`src/rtl/ddr4_odt_sched_pkg.sv`:
```
// Shared sizing, error-bit indices and bus payload types for the ODT scheduler.
package ddr4_odt_sched_pkg;

  localparam int unsigned RANKS    = 2;
  localparam int unsigned PHASES   = 8;
  localparam int unsigned SLOTS    = 4;
  localparam int unsigned MAX_SPAN = 32;
  localparam int unsigned DW       = 6;

  localparam int unsigned RW     = (RANKS > 1) ? $clog2(RANKS) : 1;
  localparam int unsigned SW     = (SLOTS > 1) ? $clog2(SLOTS) : 1;
  localparam int unsigned STEP   = PHASES / SLOTS;
  // Window length: whole clocks covering MAX_SPAN plus one clock of slot offset headroom
  localparam int unsigned L      = PHASES * ((MAX_SPAN + PHASES - 1) / PHASES) + PHASES;
  localparam int unsigned SPAN_W = DW + 1;
  localparam int unsigned IDX_W  = DW + 2;

  localparam int unsigned ERR_RDWR = 0;
  localparam int unsigned ERR_CLIP = 1;
  localparam int unsigned ERR_CFG  = 2;
  localparam int unsigned ERR_W    = 3;

  typedef struct packed {
    logic [DW-1:0]          wr_del;
    logic [DW-1:0]          wr_dur;
    logic [DW-1:0]          rd_del;
    logic [DW-1:0]          rd_dur;
    logic [RANKS*RANKS-1:0] wr_map;
    logic [RANKS*RANKS-1:0] rd_map;
  } odt_cfg_t;

  typedef struct packed {
    logic          wr;
    logic          rd;
    logic [SW-1:0] slot;
    logic [RW-1:0] rank;
  } cas_t;

endpackage

```
`src/rtl/ddr4_odt_sched_if.sv`:
```
// Controller-to-scheduler bus: config, CAS stream, disable and the per-phase ODT result.
interface ddr4_odt_sched_if;
  import ddr4_odt_sched_pkg::*;

  logic                     cfg_load;
  odt_cfg_t                 cfg;
  cas_t                     cas;
  logic                     odt_disable;
  logic [RANKS*PHASES-1:0]  mc_odt;
  logic                     odt_busy;
  logic [ERR_W-1:0]         err;

  modport master (output cfg_load, cfg, cas, odt_disable,
                  input  mc_odt, odt_busy, err);
  modport slave  (input  cfg_load, cfg, cas, odt_disable,
                  output mc_odt, odt_busy, err);
endinterface

```
`src/rtl/ddr4_odt_sched_window.sv`:
```
// One ODT pin's window register: shifts a clock's worth of phases out per clk and ORs in new windows.
module ddr4_odt_window
  import ddr4_odt_sched_pkg::*;
(
  input  logic              clk,
  input  logic              rst_n,
  input  logic              clr_i,
  input  logic              set_i,
  input  logic [IDX_W-1:0]  lo_i,
  input  logic [IDX_W-1:0]  hi_i,
  output logic [PHASES-1:0] odt_o,
  output logic              busy_o
);

  logic [L-1:0] w_q, w_d, mask;

  // Window mask covering phases [lo, hi) relative to the next output clock
  always_comb begin
    mask = '0;
    for (int unsigned i = 0; i < L; i++) begin
      mask[i] = set_i && (IDX_W'(i) >= lo_i) && (IDX_W'(i) < hi_i);
    end
  end

  // Shift out the clock just presented, merge the new window, or flush on disable
  always_comb begin
    w_d = (w_q >> PHASES) | mask;
    if (clr_i) begin
      w_d = '0;
    end
  end

  // Window state; the low PHASES bits are what the PHY sees this clock
  always_ff @(posedge clk or negedge rst_n) begin
    if (!rst_n) begin
      w_q <= '0;
    end else begin
      w_q <= w_d;
    end
  end

  assign odt_o  = w_q[PHASES-1:0];
  assign busy_o = |w_q;

endmodule

```
`src/rtl/ddr4_odt_sched.sv`:
```
// Multi-rank ODT scheduler: turns the CAS stream into per-phase ODT pin windows for the PHY.
module ddr4_odt_sched
  import ddr4_odt_sched_pkg::*;
(
  input logic             clk,
  input logic             rst_n,
  ddr4_odt_sched_if.slave bus
);

  odt_cfg_t               cfg_q, cfg_d;
  logic [ERR_W-1:0]       err_q, err_d;
  logic                   cas_vld;
  logic [DW-1:0]          del, dur;
  logic [RANKS*RANKS-1:0] map;
  logic [RANKS-1:0]       pins;
  logic [SPAN_W-1:0]      span;
  logic                   clip;
  logic [IDX_W-1:0]       base, lo, hi;
  logic [RANKS-1:0]       rank_busy;
  logic                   busy_any;

  // CAS decode: writes win over reads, window bounds clipped at MAX_SPAN past the slot base
  always_comb begin
    cas_vld = !bus.odt_disable && (bus.cas.wr || bus.cas.rd);
    del     = bus.cas.wr ? cfg_q.wr_del : cfg_q.rd_del;
    dur     = bus.cas.wr ? cfg_q.wr_dur : cfg_q.rd_dur;
    map     = bus.cas.wr ? cfg_q.wr_map : cfg_q.rd_map;
    pins    = '0;
    for (int unsigned r = 0; r < RANKS; r++) begin
      if (bus.cas.rank == RW'(r)) begin
        pins = map[r*RANKS +: RANKS];
      end
    end
    span = SPAN_W'(del) + SPAN_W'(dur);
    clip = (dur != '0) && (span > SPAN_W'(MAX_SPAN));
    base = IDX_W'(bus.cas.slot) * IDX_W'(STEP);
    lo   = base + IDX_W'(del);
    hi   = base + (clip ? IDX_W'(MAX_SPAN) : IDX_W'(span));
  end

  // Config load gated on idle; sticky error collection
  always_comb begin
    cfg_d = cfg_q;
    err_d = err_q;
    if (bus.cfg_load) begin
      if (busy_any) begin
        err_d[ERR_CFG] = 1'b1;
      end else begin
        cfg_d = bus.cfg;
      end
    end
    if (cas_vld && bus.cas.wr && bus.cas.rd) begin
      err_d[ERR_RDWR] = 1'b1;
    end
    if (cas_vld && clip) begin
      err_d[ERR_CLIP] = 1'b1;
    end
  end

  // Active config and error registers
  always_ff @(posedge clk or negedge rst_n) begin
    if (!rst_n) begin
      cfg_q <= '0;
      err_q <= '0;
    end else begin
      cfg_q <= cfg_d;
      err_q <= err_d;
    end
  end

  // One window per ODT pin, fed by the target rank's pin map
  for (genvar g = 0; g < RANKS; g++) begin : g_win
    ddr4_odt_window u_win (
      .clk    (clk),
      .rst_n  (rst_n),
      .clr_i  (bus.odt_disable),
      .set_i  (cas_vld && pins[g]),
      .lo_i   (lo),
      .hi_i   (hi),
      .odt_o  (bus.mc_odt[g*PHASES +: PHASES]),
      .busy_o (rank_busy[g])
    );
  end

  assign busy_any     = |rank_busy;
  assign bus.odt_busy = busy_any;
  assign bus.err      = err_q;

endmodule

```
`src/flat_wrapper.sv`:
```
// flat-port wrapper written by rule: the top's interface ports become plain ports
module ddr4_odt_sched_flat import ddr4_odt_sched_pkg::*;
  (clk, rst_n, bus_cfg_load, bus_cfg, bus_cas, bus_odt_disable, bus_mc_odt, bus_odt_busy, bus_err);
  ddr4_odt_sched_if bus_i ();
  input logic clk;
  input logic rst_n;
  input wire logic [$bits(bus_i.cfg_load)-1:0] bus_cfg_load;
  input wire logic [$bits(bus_i.cfg)-1:0] bus_cfg;
  input wire logic [$bits(bus_i.cas)-1:0] bus_cas;
  input wire logic [$bits(bus_i.odt_disable)-1:0] bus_odt_disable;
  output wire logic [$bits(bus_i.mc_odt)-1:0] bus_mc_odt;
  output wire logic [$bits(bus_i.odt_busy)-1:0] bus_odt_busy;
  output wire logic [$bits(bus_i.err)-1:0] bus_err;
  assign bus_i.cfg_load = bus_cfg_load;
  assign bus_i.cfg = bus_cfg;
  assign bus_i.cas = bus_cas;
  assign bus_i.odt_disable = bus_odt_disable;
  assign bus_mc_odt = bus_i.mc_odt;
  assign bus_odt_busy = bus_i.odt_busy;
  assign bus_err = bus_i.err;
  ddr4_odt_sched u_core (.clk(clk), .rst_n(rst_n), .bus(bus_i));
endmodule
```
`config.mk`:
```
export PLATFORM = asap7
export DESIGN_NAME = ddr4_odt_sched_flat
export DESIGN_NICKNAME = d
export VERILOG_FILES = /design/src/rtl/ddr4_odt_sched_pkg.sv /design/src/rtl/ddr4_odt_sched_if.sv /design/src/rtl/ddr4_odt_sched_window.sv /design/src/rtl/ddr4_odt_sched.sv /design/src/flat_wrapper.sv
export SDC_FILE = /design/constraint.sdc
export NUM_CORES = 1
export LEC_CHECK = 0
export BUFFER_PORTS_ARGS = -buffer_cell BUFx2_ASAP7_75t_R
export CELL_PAD_IN_SITES_DETAIL_PLACEMENT = 2
export CELL_PAD_IN_SITES_GLOBAL_PLACEMENT = 2
export CORE_ASPECT_RATIO = 1.75
export CORE_MARGIN = 1.2
export CORE_UTILIZATION = 44
export CORNER = TC
export CTS_CLUSTER_SIZE = 25
export DETAILED_ROUTE_END_ITERATION = 10
export GPL_ROUTABILITY_DRIVEN = 1
export PLACE_DENSITY = 0.86
export SLEW_MARGIN = 20
export SYNTH_ARGS = -nofsm -noshare
export SYNTH_HDL_FRONTEND = slang
export SYNTH_SLANG_ARGS = --single-unit
```
`constraint.sdc`:
```
# times in ps, capacitances in fF
create_clock -name clk -period 1285 [get_ports clk]
set_input_delay 128.5 -clock clk [delete_from_list [all_inputs] [get_ports clk]]
set_output_delay 128.5 -clock clk [all_outputs]
set_load 1 [all_outputs]
```
==> results.md, run 1 <==
- Sequential power share: 23.0%
- Crit Path Category: in -> reg
- Seq/Total Area, Yosys: roughly 42%
- Area leader, netlist: DFFASRHQNx1
- Total GRT Usage: between 10% and 20%
- DRT iter0 DRCs: 133
- Vias in the first global route: around 7.3k
- Post-synth top cells: DFFASRHQNx1 (111), INVx1 (81), AO21x1 (71)
- Max cap viols: 0
- Leak pwr: 74.5 nW
- Buffers on Ports: 60
- Number of synthesized register bits: between 100 and 150
- Final Skew: 5.78 ps
- Asr flop ratio synth: 100%
- Synth Area per Inst: around 0.14 sq um
- Syn Inst Count: about 700
- Die Span Y: 22.3 microns
- Worst EP required: between 1000 and 1500 ps
- Final net count: roughly 900
- DR WL M3: between 1500 and 2000 microns
- Die width: 13.8 microns
- Number of hold violations in the final report: 0
- Main synth FF type: DFFASRHQNx1
- Net Sw Power: 0.000327 W
- Die area: 306 sq um
- Yosys cell types: 41
- CP Buf/Inv Count: 3
- WL/cell: approximately 2.8 microns
- Routability Congestion: 0.621
- Synth top area share: ~42%
- Via count: approximately 7.3k
- CTS sink count: 111
- DR DRC count: 0
- TritonRoute pass-1 iters: 4
- Worst-Margin Slew: about 210 ps
- CP delay by family, top: simple AND/OR/NAND/NOR gates
- Postcts setup bufs: 0
- Grt ovf: 0
- Hpwl dp: about 2300 microns
- Crit path DAT: 914 ps
- Most common cell in the netlist: DFFASRHQNx1
- Critical Path Max Stage Delay: approximately 130 ps
- Clock Latency Late Sink: about 73 ps
- Cell area after layout: around 110 sq um
- CP max-delay cell: FAx1
- Pre-CTS setup slack: approximately 360 ps
- Starting Density: ~45%
- CTS Root Cell: BUFx4
- CTS tree: done
- Post-CTS Resized: 0
- Share of the clock period used by the worst path: between 60 and 70%
- CP Launch Type: input pin
- Gate power share: 69.2%
- Antenna Cells: 0
- Total CTS buffers: 9
- Routed M4 length: roughly 140 microns
- Crit path cell chain: BUFx2, INVx3, AO21x2, INVx1, FAx1, NAND2x1, OR4x1, OA31x2, AO21x2, OR2x2, FAx1, OAI21x1, AND2x2, NAND2x1, AND2x2, AND5x1, OA21x2
- Unrepaired setup endpoints after global routing: false
- Final Slew Violations: 0
- Clock transition at path regs: between 30 and 40 ps
- DP Area: 109 sq um
- Count of final setup violators: 0
- Internal: between 0.0003 and 0.0004 W
- Core area: 222 sq um
- Io pins: 61
- P&R area growth vs syn: 12.3%
- Drt via density: ~7.3
- Peak Freq: around 1200 MHz
- Hold buffers post-CTS: 0
- Peak VDD IR: approximately 0.0021 V
- Setup_tns: 0 ps
- Run status: finished, final reports clean
- Crit end category: flip-flop
- Synth Cell Area: 99.3 sq um
- Final ANT Viol Nets: 0
- Final wirelength: between 2000 and 3000 microns
- Slew headroom: 33.6%
- First-pass GRT wire length: between 4000 and 5000 microns
- Critical-path maximum fanout: 26
- Ratio of cells with drive above 1 in the final layout: between 20% and 30%
- Synth area leaders: DFFASRHQNx1 (42%), AO21x1 (6.3%), OA21x2 (5.7%)
- Site Rows: 73
- Pin count of the biggest net entering global routing: just under 80
- Min Tclk post-route: about 860 ps
- Clk pwr share: a little under 8%
- Final WS setup: around 430 ps
- Worst-case clock buffer depth: 2
- Hold Path Class: reg -> reg
- M2 WL: roughly 830 microns
- Switching Fraction: between 40% and 50%
- Pwr Total: roughly 0.00067 W
- Hold WS: roughly 52 ps
- Reg2Reg Setup Slack: 509 ps
- Power Dens Cells: 5970 nW/um^2
- Htree depth: 3
- Yosys warning count: 1
[power by group through the flow]
stage               clock network (W)  logic [W]  registers (W)
global placement                    0   0.000444       0.000156
detailed placement                  0   0.000455       0.000157
global route                0.0000557   0.000476       0.000156
floorplan                           0   0.000395       0.000149
CTS                         0.0000526   0.000456       0.000154
finish                      0.0000519   0.000461       0.000153
[per-stage QoR]
| step | utilization [%] | cells |
|---|---|---|
| detailed placement | 49.0 | 987 |
| global placement | 48.9 | 985 |
| floorplan | - | 829 |
| finish | 50.1 | 1005 |
| global route | 50.1 | 1005 |
| CTS | 49.8 | 1003 |
[cell type report]
cell class | instances | area, sq um
clock buffers | 10 | 0.991
clock inverters | 6 | 0.933
fillers | 1512 | 111
inverters | 82 | 3.62
multi-input cells | 472 | 49.4
flip-flops and latches | 111 | 42.1
well taps | 146 | 4.26
tie cells | 111 | 4.86
repair buffers | 67 | 5.44
[logic make-up after synthesis]
family          count (synthesis)  synth area share (%)
simple gates                  224                  20.9
compound gates                220                  24.2
flops                         111                  42.4
buf+inv                       135                  7.87
other cells                     1                0.0441
fa+ha+maj                       4                 0.749
xor+xnor                       24                  3.89
[metal layers]
layer  global-route usage [%]  vias up
M7                          0        -
M6                          0        0
M5                       5.06        2
M4                       2.22       82
M3                       28.1      364
M2                       18.1     4219
M1                          -     2642
[state kept, by name, indices dropped and copies added, names as in the netlist]
name,count
u_core.bus.err,3
u_core.g_win.u_win.w_q,76
u_core.cfg_q,32
[path summary, 6_finish.rpt]
check,end,from,cells past startpoint
hold / removal,u_core.g_win[1].u_win.w_q[8],u_core.g_win[1].u_win.w_q[16],1
setup reg to reg,u_core.g_win[1].u_win.w_q[29],u_core.cfg_q[8],16
setup / recovery,u_core.g_win[1].u_win.w_q[29],bus_cas[4],17
hold reg to reg,u_core.g_win[1].u_win.w_q[8],u_core.g_win[1].u_win.w_q[16],1
min in group asynchronous,u_core.g_win[1].u_win.w_q[7],rst_n,1
max in group asynchronous,u_core.cfg_q[2],rst_n,4
[layout by cell type (no fill, tap or decap), types with 3 or more instances in the layout]
cell type	count
OA211x2	12
INVx1	81
AND4x1	25
BUFx3	4
AND3x1	25
XOR2x2	8
NAND2x1	46
TIEHIx1	111
OAI21x1	9
OAI22x1	6
XNOR2x2	15
FAx1	3
OR2x2	15
AO32x1	31
AO21x1	71
DFFASRHQNx1	111
AND2x2	43
AND5x1	12
OA31x2	3
AO21x2	3
BUFx2	62
OR3x1	20
BUFx4	9
OR4x1	5
OA21x2	55
INVx3	5
NOR2x1	30
AOI21x1	17
Note: power is estimated with default switching activity, not from simulation.
==> inputs of run 2 (changes only) <==
CORE_UTILIZATION = 41   (was 44)
PLACE_DENSITY = 0.81   (was 0.86)
clock period = 886 ps   (was 1285 ps; I/O delays follow)
==> results.md, run 2 (same netlist as run 1, synthesis figures left out) <==
- Run status: finished, final reports clean
- Critical Path Max Stage Delay: 132 ps (-2 ps)
- Top reg by flops: u_core.g_win.u_win.w_q
- Count of final setup violators: 0 (unchanged)
- Final WS setup: 113 ps (-313 ps)
- Drt via density: 7.19 (-1.2%)
- Power Dens Cells: 8810 nW/um^2 (+47%)
- TritonRoute pass-1 iters: 4 (unchanged)
- CTS sink count: 111 (unchanged)
- DRT iter0 DRCs: 108 (-19%)
- Clock transition at path regs: 33 ps (about the same)
- Starting Density: 41.8% (-2.8 points)
- Worst-Margin Slew: 211 ps (-1.71 ps)
- Die Span Y: 23.0 microns (+3.2%)
- Leak pwr: 74.4 nW (-0.15%)
- CP Launch Type: input pin
- CP delay by family, top: buffers and inverters
- Max FFs per register: 76 (unchanged)
- Commonest cells after routing, fill and taps aside: DFFASRHQNx1 (111), TIEHIx1 (111), INVx1 (81), AO21x1 (71), BUFx2 (59)
- CTS Root Cell: BUFx4
- Final wirelength: 2950 microns (+3.7%)
- Worst EP required: 952 ps (-387 ps)
- Vias in the first global route: 7,195 (-1.6%)
- Min Tclk post-route: between 700 and 800 ps
- Worst-case clock buffer depth: 2 (unchanged)
- Post-CTS Resized: 0 (unchanged)
- Critical-path maximum fanout: 21 (-19%)
- Crit path cell chain: BUFx2, INVx3, AO21x2, INVx1, FAx1, OA221x2, OR2x2, XOR2x2, OA31x2, AO21x2, OR2x2, FAx1, INVx1, NAND2x1, OR4x1, AO32x1
- Postcts setup bufs: 0 (unchanged)
- Total GRT Usage: 11.1% (-0.078 points)
- Peak Freq: between 1000 and 1500 MHz
- Grt ovf: 0 (unchanged)
- Total CTS buffers: 9 (unchanged)
- Routability Congestion: 0.610 (-1.9%)
- Io pins: 61 (unchanged)
- Hpwl dp: 2390 microns (+3.9%)
- First-pass GRT wire length: 4300 microns (+2.6%)
- CTS tree: done
- Slew headroom: 34.2% (+0.53 points)
- Crit Path Category: in -> reg
- Die width: 14.2 microns (+3.0%)
- Clock Latency Late Sink: 75 ps (+2 ps)
- Crit path DAT: 840 ps (-74 ps)
- Buffers on Ports: 60 (unchanged)
- DR WL M3: 1820 microns (+6.2%)
- M2 WL: 867 microns (+5.1%)
- Final Skew: 7.36 ps (+1.59 ps)
- Reg2Reg Setup Slack: 122 ps (-387 ps)
- WL/cell: 2.92 microns (+3.2%)
- Hold Path Class: in -> async
- Final net count: 899 (+0.11%)
- Pre-CTS setup slack: 36.6 ps (-319 ps)
- Max cap viols: 0 (unchanged)
- Share of the clock period used by the worst path: about 87%
- Crit end category: flip-flop
- Core area: 237 sq um (+6.7%)
- Number of hold violations in the final report: 0 (unchanged)
- CP Buf/Inv Count: 4 (+1)
- Htree depth: 3 (unchanged)
- Die area: 326 sq um (+6.3%)
- Unrepaired setup endpoints after global routing: false
- Routed M4 length: 151 microns (+5.6%)
- Antenna Cells: 0 (unchanged)
- Final Slew Violations: 0 (unchanged)
- Site Rows: 75 (+2.7%)
- Pin count of the biggest net entering global routing: 68 (-12%)
- Via count: 7,258 (-0.70%)
- Ratio of cells with drive above 1 in the final layout: 28.7% (+0.083 points)
- CP max-delay cell: FAx1
- P&R area growth vs syn: 12.1%
- DP Cell Count: 994 (+0.71%)
- Peak VDD IR: 0.00192 V (-8.6%)
- DR DRC count: 0 (unchanged)
- Hold buffers post-CTS: 0 (unchanged)
- Finished Layout Cells: 1,010 (+0.50%)
- Setup_tns: 0 ps (unchanged)
- Final ANT Viol Nets: 0 (unchanged)
==> run 2: layout make-up <==
cell class	instances	area, sq um
Tie cell	111	4.86
Multi-Input combinational cell	472	49.4
Timing Repair Buffer	68	5.09
Tap cell	150	4.37
Sequential cell	111	42.1
Clock inverter	6	0.846
Fill cell	1529	126
Inverter	82	3.62
Clock buffer	10	1.12
==> run 2: per-stage QoR <==
| stage | area, sq um | power, W | hold slack, ps | utilization (%) |
|---|---|---|---|---|
| 3_3_place_gp | 109 | 0.000885 | 56.9 | 46.1 |
| 4_1_cts | 111 | 0.000979 | 24.9 | 46.9 |
| 6_report | 111 | 0.000981 | 27.0 | 46.9 |
| 2_1_floorplan | 104 | 0.000788 | 52.8 | - |
| 5_1_grt | 111 | 0.00101 | 22.6 | 46.9 |
| 3_5_place_dp | 109 | 0.000899 | 57.3 | 46.1 |
==> run 2: report_power, final <==
group	total [W]	internal, W	switching (W)	leakage (nW)
Combinational	0.000674	0.000293	0.000382	54.9
Clock	0.0000829	0.0000277	0.0000552	2.17
Sequential	0.000223	0.000180	0.0000431	17.4
Total	0.000981	0.000500	0.000480	74.4
==> run 2: layer usage <==
layer | up-vias | track usage (%) | part of all wire [%]
M7 | - | 0 | 0
M6 | 0 | 0 | 0
M5 | 0 | 3.50 | 3.5
M4 | 62 | 2.20 | 5.1
M3 | 336 | 28.7 | 62
M2 | 4216 | 18.3 | 29
M1 | 2644 | - | -
==> run 2: final timing paths <==
kind                                               start                             to  cells after the start
min                                                rst_n  u_core.g_win[1].u_win.w_q[25]                      1
min in group clk                              bus_cfg[3]                u_core.cfg_q[3]                      2
max in group asynchronous                          rst_n                u_core.cfg_q[0]                      2
max                                           bus_cas[4]  u_core.g_win[1].u_win.w_q[16]                     16
min reg2reg                u_core.g_win[1].u_win.w_q[34]  u_core.g_win[1].u_win.w_q[26]                      1
max reg2reg                             u_core.cfg_q[27]  u_core.g_win[1].u_win.w_q[16]                     15
